--- src/rtl/prog_loader_pkg.sv ---
// Shared widths, write-enable pattern and state encoding for the program loader.
package prog_loader_pkg;
  localparam int ADDR_W  = 10;
  localparam int INSTR_W = 18;
  localparam logic [3:0] WE_INSTR = 4'b0011;

  typedef enum logic [2:0] {
    IDLE,
    B0,
    B1,
    B2,
    WRITE,
    CSUM,
    DONE,
    ERR
  } state_e;
endpackage

--- src/rtl/prog_loader.sv ---
// Receives an 18-bit instruction image as 3 bytes per word plus a trailing checksum,
// writes it into program memory and holds the processor in reset until it verifies.
module prog_loader
  import prog_loader_pkg::*;
(
  input  logic               clk,
  input  logic               reset,
  input  logic               start,
  input  logic [ADDR_W-1:0]  word_count,
  input  logic [7:0]         rx_data,
  input  logic               rx_valid,
  output logic               rx_ready,
  input  logic [ADDR_W-1:0]  cpu_address,
  output logic [ADDR_W-1:0]  mem_addr,
  output logic [INSTR_W-1:0] mem_wdata,
  output logic [3:0]         mem_we,
  output logic               cpu_reset,
  output logic               busy,
  output logic               done,
  output logic               err
);

  state_e              state_q, state_d;
  logic [ADDR_W-1:0]   load_addr_q, load_addr_d;
  logic [ADDR_W-1:0]   last_q, last_d;
  logic [7:0]          sum_q, sum_d;
  logic [INSTR_W-1:0]  instr_q, instr_d;
  logic                rx_ready_q, busy_q, done_q, err_q, cpu_reset_q;
  logic [3:0]          mem_we_q;
  logic                fire;

  assign fire = rx_valid && rx_ready_q;

  always_comb begin
    state_d     = state_q;
    load_addr_d = load_addr_q;
    last_d      = last_q;
    sum_d       = sum_q;
    instr_d     = instr_q;
    case (state_q)
      IDLE, ERR: begin
        if (start) begin
          state_d     = B0;
          load_addr_d = '0;
          sum_d       = '0;
          last_d      = word_count;
        end
      end
      B0: begin
        if (fire) begin
          sum_d = sum_q + rx_data;
          if (rx_data[7:2] != 6'd0) begin
            state_d = ERR;
          end else begin
            instr_d[17:16] = rx_data[1:0];
            state_d        = B1;
          end
        end
      end
      B1: begin
        if (fire) begin
          sum_d         = sum_q + rx_data;
          instr_d[15:8] = rx_data;
          state_d       = B2;
        end
      end
      B2: begin
        if (fire) begin
          sum_d        = sum_q + rx_data;
          instr_d[7:0] = rx_data;
          state_d      = WRITE;
        end
      end
      WRITE: begin
        // last never exceeds 1023, so the increment cannot wrap inside a load
        if (load_addr_q == last_q) begin
          state_d = CSUM;
        end else begin
          load_addr_d = load_addr_q + 1'b1;
          state_d     = B0;
        end
      end
      CSUM: begin
        if (fire) begin
          state_d = (rx_data == sum_q) ? DONE : ERR;
        end
      end
      DONE:    state_d = IDLE;
      default: state_d = IDLE;
    endcase
  end

  // Outputs are decoded from the next state so they line up with the state they describe.
  always_ff @(posedge clk or posedge reset) begin
    if (reset) begin
      state_q     <= IDLE;
      load_addr_q <= '0;
      last_q      <= '0;
      sum_q       <= '0;
      instr_q     <= '0;
      rx_ready_q  <= 1'b0;
      busy_q      <= 1'b0;
      done_q      <= 1'b0;
      err_q       <= 1'b0;
      cpu_reset_q <= 1'b0;
      mem_we_q    <= 4'b0000;
    end else begin
      state_q     <= state_d;
      load_addr_q <= load_addr_d;
      last_q      <= last_d;
      sum_q       <= sum_d;
      instr_q     <= instr_d;
      rx_ready_q  <= (state_d inside {B0, B1, B2, CSUM});
      busy_q      <= (state_d inside {B0, B1, B2, WRITE, CSUM});
      done_q      <= (state_d == DONE);
      err_q       <= (state_d == ERR);
      cpu_reset_q <= !(state_d inside {IDLE, DONE});
      mem_we_q    <= (state_d == WRITE) ? WE_INSTR : 4'b0000;
    end
  end

  assign rx_ready  = rx_ready_q;
  assign busy      = busy_q;
  assign done      = done_q;
  assign err       = err_q;
  assign cpu_reset = cpu_reset_q;
  assign mem_we    = mem_we_q;
  assign mem_wdata = instr_q;
  assign mem_addr  = busy_q ? load_addr_q : cpu_address;

endmodule

--- config.mk ---
export PLATFORM = ihp-sg13g2
export DESIGN_NAME = prog_loader
export DESIGN_NICKNAME = d
export VERILOG_FILES = /design/src/rtl/prog_loader_pkg.sv /design/src/rtl/prog_loader.sv
export SDC_FILE = /design/constraint.sdc
export NUM_CORES = 1
export LEC_CHECK = 0
export BUFFER_PORTS_ARGS = -buffer_cell sg13g2_buf_2
export CELL_PAD_IN_SITES_DETAIL_PLACEMENT = 1
export CELL_PAD_IN_SITES_GLOBAL_PLACEMENT = 2
export CORE_ASPECT_RATIO = 1.5
export CORE_UTILIZATION = 40
export DETAILED_ROUTE_END_ITERATION = 7
export PLACE_DENSITY = 0.84
export RECOVER_POWER = 50
export SETUP_SLACK_MARGIN = 0.1
export SYNTH_ARGS = -nofsm -noshare
export SYNTH_HDL_FRONTEND = slang
export SYNTH_SLANG_ARGS = --single-unit
--- constraint.sdc ---
create_clock -name clk -period 2.8 [get_ports clk]
set_input_delay 0.56 -clock clk [delete_from_list [all_inputs] [get_ports clk]]
set_output_delay 0.56 -clock clk [all_outputs]
set_load 0.02 [all_outputs]
==> flow_summary.json, run 1 <==
{
  "startpoint_type": "primary input",
  "die_h_microns": 177,
  "routed.top_layer": "Metal4",
  "worstPathArrival_ns": 1.76,
  "cts_tree": "done",
  "num_rows": 37,
  "cp_num_buf_inv": 2,
  "drtPass1Iterations": 4,
  "netlist_top_cells_count": "dfrbpq_1 (55), mux2_1 (36), nor2_1 (28)",
  "antenna_cells": 0,
  "end_kind": "register",
  "tightest_slew_ns": 0.435,
  "start_util_pct": 41.0,
  "clock_sinks": 55,
  "finalInstanceArea_sq_um": 6140,
  "post-cts-setup-buffers": 0,
  "critPathMaxStageDelay_ns": 0.22,
  "path_clk_slew_ns": 0.03,
  "setup-tns-final_ns": 0,
  "hpwl_microns": 9000,
  "cp_slowest_cell": "nor4_1",
  "drv_cap": 0,
  "path_cells": "buf_2 -> buf_1 -> nor4_1 -> nand3b_1 -> a21o_1 -> a21o_1 -> nand2b_1 -> o21ai_1 -> or2_1",
  "synth_seq_cells": 55,
  "antenna_found_initial": 0,
  "postPlaceCellArea_sq_um": 5970,
  "drt-metal2-wl_microns": 7000,
  "ys_seq_area_share_pct": 50.0,
  "fp.dieArea_sq_um": 23000,
  "max-vdd-ir-drop_mv": 3.32,
  "period_share_pct": 60.3,
  "grt_pass1_wl_microns": 17600,
  "synth_ff_type": "dfrbpq_1",
  "netlist-cell-type-count": 32,
  "n_fill_cell": 907,
  "ioPinCount": 69,
  "drt-initial-drc-count": 92,
  "reg2reg_slack_ns": 1.29,
  "min_path_type": "reg -> reg",
  "fmax_mhz": 593,
  "vias_per_cell": 6.15,
  "overflow": 0,
  "cts_resized": 0,
  "grt_max_degree": 9,
  "route.detailed.drc": 0,
  "area_growth_pct": 13.9,
  "wl_metal4_microns": 121,
  "rsz0062_at_grt": "false",
  "yosys_warnings": 1,
  "port_buffers": 66,
  "metal3_length_microns": 4160,
  "p_leak_nw": 434,
  "postRouteAntennaNets": 0,
  "crit_path_max_fanout": 6,
  "finalSetupViolations": 0,
  "drive_gt1_share_pct": 14.9,
  "wl_per_cell_microns": 30.0,
  "cts_root_buf": "buf_8",
  "report.final.slew_viol_count": 0,
  "dieWidth_microns": 130,
  "core_sq_um": 13200,
  "numCtsBuffers": 9,
  "drv_fanout": 0,
  "status": "finished, final reports clean",
  "required_ns": 2.87,
  "p_per_area_nw_per_um2": 491,
  "gp_congestion": 0.509,
  "crit_type": "in -> reg",
  "tap_cells": 0,
  "hold_buffers": 0,
  "grt_pass1_vias": 2486,
  "slew_headroom_pct": 82.6,
  "vias": 2312,
  "path_delay_family": "simple AND/OR/NAND/NOR gates",
  "hold_viol_final": 0,
  "h-tree-depth": 3,
  "finalClockSkew_ns": 0.00441,
  "cpMostUsedCell": "a21o_1",
  "synthCells": 297,
  "clk_latency_ns": 0.18,
  "synthesis.area_sq_um": 5390,
  "synth_top_area_cell": "dfrbpq_1",
  "track_usage_pct": 7.04,
  "yosysMostFrequentCell": "dfrbpq_1",
  "clockBufferDepth": 2,
  "wl_microns": 11300,
  "period_needed_ns": 1.69,
  "synthTopCellsByArea": "dfrbpq_1 (50%), mux2_1 (12%), xnor2_1 (6.2%)",
  "synth_top_area_share_pct": 50.0,
  "syn_avg_cell_area_sq_um": 18.2,
  "finalNetCount": 409
}
[path summary, 6_finish.rpt]
path,startpoint,end,depth (start not counted)
max,rx_data[4],busy,9
min,mem_wdata[14],mem_wdata[14],1
max reg2reg,load_addr_q[7],load_addr_q[8],8
min reg2reg,mem_wdata[14],mem_wdata[14],1
max in group asynchronous,reset,mem_wdata[3],4
min in group asynchronous,reset,last_q[4],2
[metrics by stage]
step	worst slack (ns)	util (%)	power, mW	hold WS, ns	std cells
6_report	1.11	46.7	3.02	0.319	376
5_1_grt	1.01	46.7	3.19	0.332	376
4_1_cts	1.12	47.0	3.07	0.324	376
3_5_place_dp	0.935	45.4	2.64	0.311	366
3_3_place_gp	0.965	45.4	2.62	0.309	366
2_1_floorplan	1.07	-	2.31	0.294	298
[cells in the final DEF (no fill, tap or decap)]
cell type and n:
nor2b_1 2, buf_2 41, tielo 2, a21o_1 5
a22oi_1 4, a221oi_1 3, nand3b_1 5, nand2_1 23
or3_1 1, xor2_1 8, dfrbpq_1 55, a21oi_1 9
mux2_1 36, or2_1 7, buf_8 9, buf_1 43
nor2_1 28, a21oi_2 1, nand2b_1 4, inv_1 11
xnor2_1 23, and3_1 2, a21o_2 1, nor4_1 2
nor3_1 5, nand3_1 11, nor2_2 2, o21ai_1 17
mux2_2 2, nand4_1 8, and2_1 6
[report_power, final]
part	internal [mW]	switching (mW)
logic	0.433	0.517
clock network	0.238	0.187
registers	1.49	0.152
[metal layers]
| layer | vias up | global-route usage [%] |
|---|---|---|
| Metal5 | - | 0 |
| Metal4 | 0 | 0 |
| Metal3 | 22 | 9.13 |
| Metal2 | 1070 | 20.7 |
| Metal1 | 1220 | - |
[cell type report]
| cell class | count | area, sq um | share of cell area (%) |
|---|---|---|---|
| multi-input combinational | 215 | 2480 | 40.3 |
| clock inverter | 1 | 5.44 | 0.0886 |
| timing repair buffer | 84 | 684 | 11.1 |
| sequential | 55 | 2690 | 43.9 |
| tie | 2 | 14.5 | 0.236 |
| inverter | 10 | 54.4 | 0.886 |
| clock buffer | 9 | 212 | 3.46 |
[worst register-to-register path, delay by kind of cell, from the launching register on]
kind / cells / stage delay, ns
simple gates: 4 / 0.59
xor+xnor: 2 / 0.24
compound gates: 1 / 0.10
buf+inv: 1 / 0.17
flops: 1 / 0.27
[cell families (layout without fill, tap and decap cells)]
group / count (synthesis) / in the layout / share of synthesized area [%]
buffers and inverters: 26 / 104 / 3.94
AO/OA/AOI/OAI: 40 / 40 / 7.70
AND/OR/NAND/NOR: 106 / 106 / 17.1
flip-flops: 55 / 55 / 50.0
multiplexers: 38 / 38 / 12.9
XOR/XNOR: 31 / 31 / 8.34
other: 1 / 2 / 0.135
[state kept, by name, summed over array words and instances (netlist names)]
signal,cells
state_q,3
busy,1
err,1
load_addr_q,10
mem_we,1
mem_wdata,18
cpu_reset,1
last_q,10
rx_ready,1
sum_q,8
done,1
Power figures use the tool's default switching activity.
==> run 2, diff against run 1 <==
Settings changed: ABC_AREA set to 1, CORE_UTILIZATION 40 to 31, PLACE_DENSITY 0.84 to 0.73.
Clock period 2.8 ns to 1.53 ns, I/O delays scaled along.
==> flow_summary.json, run 2 <==
{
  "status": "finished, final reports clean",
  "min_path_cells": 2,
  "syn_avg_cell_area_sq_um": 16.0,
  "fin_ws_ns": 0.211,
  "track_usage_pct": 6.07,
  "reg2reg_to": "load_addr_q[8]",
  "p_per_area_nw_per_um2": 923,
  "rsz0062_at_grt": "false",
  "synth_ff_type": "dfrbpq_1",
  "required_ns": 1.59,
  "final_common_cell": "buf_1",
  "p_leak_nw": 577,
  "vias_per_cell": 5.68,
  "h-tree-depth": 3,
  "overflow": 0,
  "synth_seq_cells": 55,
  "clockBufferDepth": 2,
  "grt_pass1_wl_microns": 17300,
  "startpoint_type": "register",
  "fmax_mhz": 758,
  "postRouteAntennaNets": 0,
  "fp.dieArea_sq_um": 26400,
  "finalSetupViolations": 0,
  "route.detailed.drc": 0,
  "total_power_mw": 5.65,
  "slew_headroom_pct": 85.1,
  "antenna_cells": 0,
  "drv_fanout": 0,
  "grt_max_degree": 9,
  "die_h_microns": 190,
  "netlist_top_cells_count": "dfrbpq_1 (55), nand2_1 (52), nor2_1 (34)",
  "yosysMostFrequentCell": "dfrbpq_1",
  "synthTopCellsByArea": "dfrbpq_1 (54%), nand2_1 (7.6%), a21oi_1 (5.3%)",
  "vias": 2437,
  "antenna_found_initial": 0,
  "dp_worst_setup_slack_ns": 0.00469,
  "clock_sinks": 55,
  "drive_gt1_share_pct": 19.8,
  "period_share_pct": 86.2,
  "finalClockSkew_ns": 0.00349,
  "min_path_type": "reg -> reg",
  "crit_path_max_fanout": 4,
  "drv_cap": 0,
  "core_sq_um": 15600,
  "cts_root_buf": "buf_8",
  "worstReg2RegStart": "state_q[0]",
  "gp_congestion": 0.487,
  "ioPinCount": 69,
  "wl_per_cell_microns": 26.8,
  "path_clk_slew_ns": 0.03,
  "end_kind": "register",
  "start_util_pct": 32.0,
  "crit_type": "reg -> reg",
  "max-vdd-ir-drop_mv": 6.20,
  "hold_viol_final": 0,
  "report.final.slew_viol_count": 0,
  "setup-tns-final_ns": 0,
  "dieWidth_microns": 139,
  "reg2reg_slack_ns": 0.21,
  "holdPathEnd": "mem_wdata[10]",
  "num_rows": 40,
  "synthCells": 312,
  "wl_microns": 11500,
  "ys_seq_area_share_pct": 54.0,
  "synthesis.area_sq_um": 4990,
  "synth_top_area_share_pct": 54.0,
  "tap_cells": 0,
  "tightest_slew_ns": 0.373,
  "synth_top_area_cell": "dfrbpq_1",
  "final_cell_mix": "buf_1 (64), nand2_1 (51), buf_2 (51)",
  "hpwl_microns": 9290,
  "cts_tree": "done",
  "numCtsBuffers": 9,
  "finalNetCount": 462,
  "worst_r2r_path_depth": 11,
  "hp-start": "mem_wdata[10]",
  "worstPathArrival_ns": 1.37,
  "largest_reg_flops": 18,
  "netlist-cell-type-count": 24,
  "drtPass1Iterations": 4,
  "yosys_warnings": 1,
  "clk_latency_ns": 0.18,
  "drt-initial-drc-count": 123,
  "port_buffers": 66,
  "area_growth_pct": 22.7,
  "grt_pass1_vias": 2489,
  "period_needed_ns": 1.32
}
## run 2: worst max-delay path, stage by stage (launching register included)
cell,delay (ns)
dfrbpq_2,0.20
nor2_2,0.09
nand2_2,0.10
nor4_2,0.15
nand3_1,0.14
nand2_1,0.07
nand2_2,0.07
buf_2,0.11
nand4_1,0.08
buf_1,0.08
nand2_1,0.05
a21oi_1,0.06
## run 2: worst max path at each step
stage / to / cells after the start / slack (ns) / startpoint
after floorplan: sum_q[7] / 15 / 0.28 / rx_data[0]
after global placement: cpu_reset / 9 / -0.02 / rx_data[5]
after detailed placement: cpu_reset / 9 / 0.005 / rx_data[5]
after CTS: load_addr_q[4] / 10 / 0.11 / state_q[2]
after global routing: sum_q[6] / 14 / 0.07 / sum_q[1]
final: load_addr_q[8] / 11 / 0.21 / state_q[0]
## run 2: per-stage QoR
stage          area [sq um]  cells  hold WS, ns  utilization, %
2_1_floorplan          5000    313        0.278               -
3_3_place_gp           5770    402        0.283            37.0
3_5_place_dp           5770    402        0.282            37.0
4_1_cts                5980    412        0.291            38.3
5_1_grt                6120    429        0.306            39.2
6_report               6120    429        0.290            39.2
## run 2: kinds of logic (layout without fill, tap and decap cells)
group,count (synthesis),after routing,synth area share [%]
AO/OA/AOI/OAI,56,56,10.3
XOR/XNOR,17,17,4.95
buffers and inverters,46,162,5.49
flip-flops,55,55,54.0
multiplexers,12,12,4.37
other,1,2,0.146
AND/OR/NAND/NOR,125,125,20.7
## run 2: repair_timing
item / CTS / global route
endpoints found under the setup margin: 0 / 18
hold buffers: 0 / 0
resized for setup: 0 / 13
setup buffers: 0 / 17
## run 2: area by class of cell
type	count	area (sq um)
multi-input combinational	210	2040
tie	2	14.5
inverter	37	212
fill	1151	9480
clock buffer	9	212
timing repair buffer	115	927
clock inverter	1	5.44
sequential	55	2710
## run 2: per-layer routing
layer | wire (microns) | share of wire, % | vias up | GRT usage [%]
Metal1 | - | - | 1294 | -
Metal2 | 6630 | 58 | 1092 | 16.8
Metal3 | 4550 | 40 | 51 | 8.35
Metal4 | 324 | 2.8 | 0 | 0.212
Metal5 | 0 | 0 | - | 0
## run 2: power breakdown
| group | switching (mW) | internal [mW] | total, mW |
|---|---|---|---|
| Clock | 0.349 | 0.435 | 0.785 |
| Sequential | 0.257 | 2.75 | 3.00 |
| Combinational | 1.09 | 0.766 | 1.86 |
| Total | 1.70 | 3.95 | 5.65 |
==> run 3, diff against run 2 <==
Settings changed: MAX_ROUTING_LAYER set to Metal4.
Clock period 1.53 ns to 1.07 ns, I/O delays scaled along.
==> flow_summary.json, run 3 (synthesis results as in run 2) <==
{
  "n_fill_cell": 1085,
  "gp_congestion": 0.631,
  "violations": "setup timing",
  "fp.dieArea_sq_um": 26400,
  "report.final.slew_viol_count": 0,
  "path_cells": "xor2_1 -> nor4_2 -> nand3_1 -> nand2_1 -> nand2_2 -> buf_8 -> nand4_1 -> buf_1 -> nand2_2 -> a21oi_2",
  "fin_ws_ns": -0.192,
  "cp_slowest_cell": "dfrbpq_1",
  "cp_num_buf_inv": 2,
  "worstPathArrival_ns": 1.32,
  "overflow": 0,
  "metal3_length_microns": 4610,
  "period_needed_ns": 1.26,
  "hold_viol_final": 0,
  "postRouteAntennaNets": 0,
  "start_util_pct": 32.0,
  "crit_path_max_fanout": 3,
  "final_common_cell": "buf_1",
  "route.detailed.drc": 0,
  "ioPinCount": 69,
  "end_kind": "register",
  "cts_tree": "done",
  "drv_cap": 0,
  "antenna_found_initial": 0,
  "period_share_pct": 118,
  "hpwl_microns": 10200,
  "wl_per_cell_microns": 25.8,
  "antenna_cells": 0,
  "startpoint_type": "register",
  "cts_root_buf": "buf_8",
  "finalSetupViolations": 24,
  "clock_sinks": 55,
  "vias_per_cell": 5.16,
  "area_growth_pct": 59.4,
  "p_switching_mw": 3.06,
  "wl_metal4_microns": 148,
  "drtPass1Iterations": 4,
  "final_cell_mix": "buf_1 (116), buf_2 (67), buf_8 (40)",
  "required_ns": 1.13,
  "p_per_area_nw_per_um2": 1290,
  "critPathMaxStageDelay_ns": 0.18,
  "h-tree-depth": 3,
  "finalClockSkew_ns": 0.00631,
  "grt_pass1_wl_microns": 20000,
  "slew_headroom_pct": 88.7,
  "tap_cells": 0,
  "clockBufferDepth": 2,
  "path_delay_family": "simple AND/OR/NAND/NOR gates",
  "fin_hold_ws_ns": 0.222,
  "num_rows": 40,
  "numCtsBuffers": 9,
  "pwr-share-clk_pct": 12.0,
  "tightest_slew_ns": 0.284,
  "die_h_microns": 190,
  "crit_type": "reg -> reg",
  "p_leak_nw": 488,
  "vias": 2760,
  "clk_latency_ns": 0.18,
  "drv_fanout": 0,
  "grt_pass1_vias": 2927,
  "rsz0062_at_grt": "true",
  "finalNetCount": 562,
  "track_usage_pct": 9.52,
  "final_core_util_pct": 50.9,
  "status": "complete, but fails checks",
  "wl_microns": 13800,
  "pwr-share-comb_pct": 45.6,
  "reg2reg_slack_ns": -0.19,
  "port_buffers": 66,
  "p_seq_share_pct": 42.4,
  "cpMostUsedCell": "nand2_2",
  "drt-metal2-wl_microns": 9050,
  "min_path_type": "in -> reg",
  "largest_reg_flops": 18,
  "hold_buffers": 0,
  "fmax_mhz": 793,
  "drive_gt1_share_pct": 42.1,
  "sw_frac_of_total_pct": 29.9,
  "grt_max_degree": 9,
  "path_clk_slew_ns": 0.03,
  "p_int_mw": 7.17,
  "total_power_mw": 10.2,
  "setup-tns-final_ns": -2.42,
  "dieWidth_microns": 139,
  "max-vdd-ir-drop_mv": 11.4,
  "core_sq_um": 15600,
  "drt-initial-drc-count": 142
}
## run 3: worst paths after layout
path | cells past startpoint | endpoint | startpoint
max in group asynchronous | 4 | mem_wdata[4] | reset
worst min-delay path | 2 | last_q[3] | word_count[3]
worst min register to register | 2 | mem_wdata[13] | mem_wdata[13]
min in group asynchronous | 3 | mem_wdata[1] | reset
worst max register to register | 10 | load_addr_q[8] | last_q[9]
worst max-delay path | 10 | load_addr_q[8] | last_q[9]
## run 3: worst register-to-register path, stage by stage, from the launching register on
cell	delay [ns]
dfrbpq_1	0.18
xor2_1	0.13
nor4_2	0.15
nand3_1	0.13
nand2_1	0.07
nand2_2	0.08
buf_8	0.10
nand4_1	0.06
buf_1	0.11
nand2_2	0.07
a21oi_2	0.06
## run 3: layout make-up
class	instances	area, sq um	area share (%)
timing repair buffer	215	2360	29.7
clock inverter	1	5.44	0.0685
inverter	37	240	3.01
clock buffer	15	256	3.22
multi-input combinational	210	2340	29.5
sequential	55	2730	34.3
tie	2	14.5	0.183
## run 3: power by group through the flow
stage / sequential, mW / combinational, mW / clock [mW]
global placement: 4.28 / 3.10 / 0
floorplan: 4.44 / 1.51 / 0
CTS: 4.30 / 3.88 / 1.25
global route: 4.40 / 5.04 / 1.33
detailed placement: 4.29 / 3.19 / 0
finish: 4.34 / 4.66 / 1.22
## run 3: per-stage QoR
step,cell area (sq um),setup slack (ns),instances
after floorplan,5060,-0.0993,313
after global placement,6520,-0.267,485
after detailed placement,6520,-0.312,485
after CTS,7360,-0.138,525
after global routing,7950,-0.286,535
final,7950,-0.192,535
## run 3: layer usage
layer   GRT usage [%]  vias up  part of all wire (%)
Metal5              -        -                     0
Metal4              0        0                   1.1
Metal3           8.64       19                    33
Metal2           20.2     1237                    66
Metal1              -     1504                     -
## run 3: what timing repair did
| item | 4_1_cts | 5_1_grt |
|---|---|---|
| cloned | 0 | 0 |
| setup endpoints to repair | 55 | 63 |
| setup buffers | 24 | 10 |
| pin swaps | 29 | 33 |
| gates resized for setup | 71 | 83 |
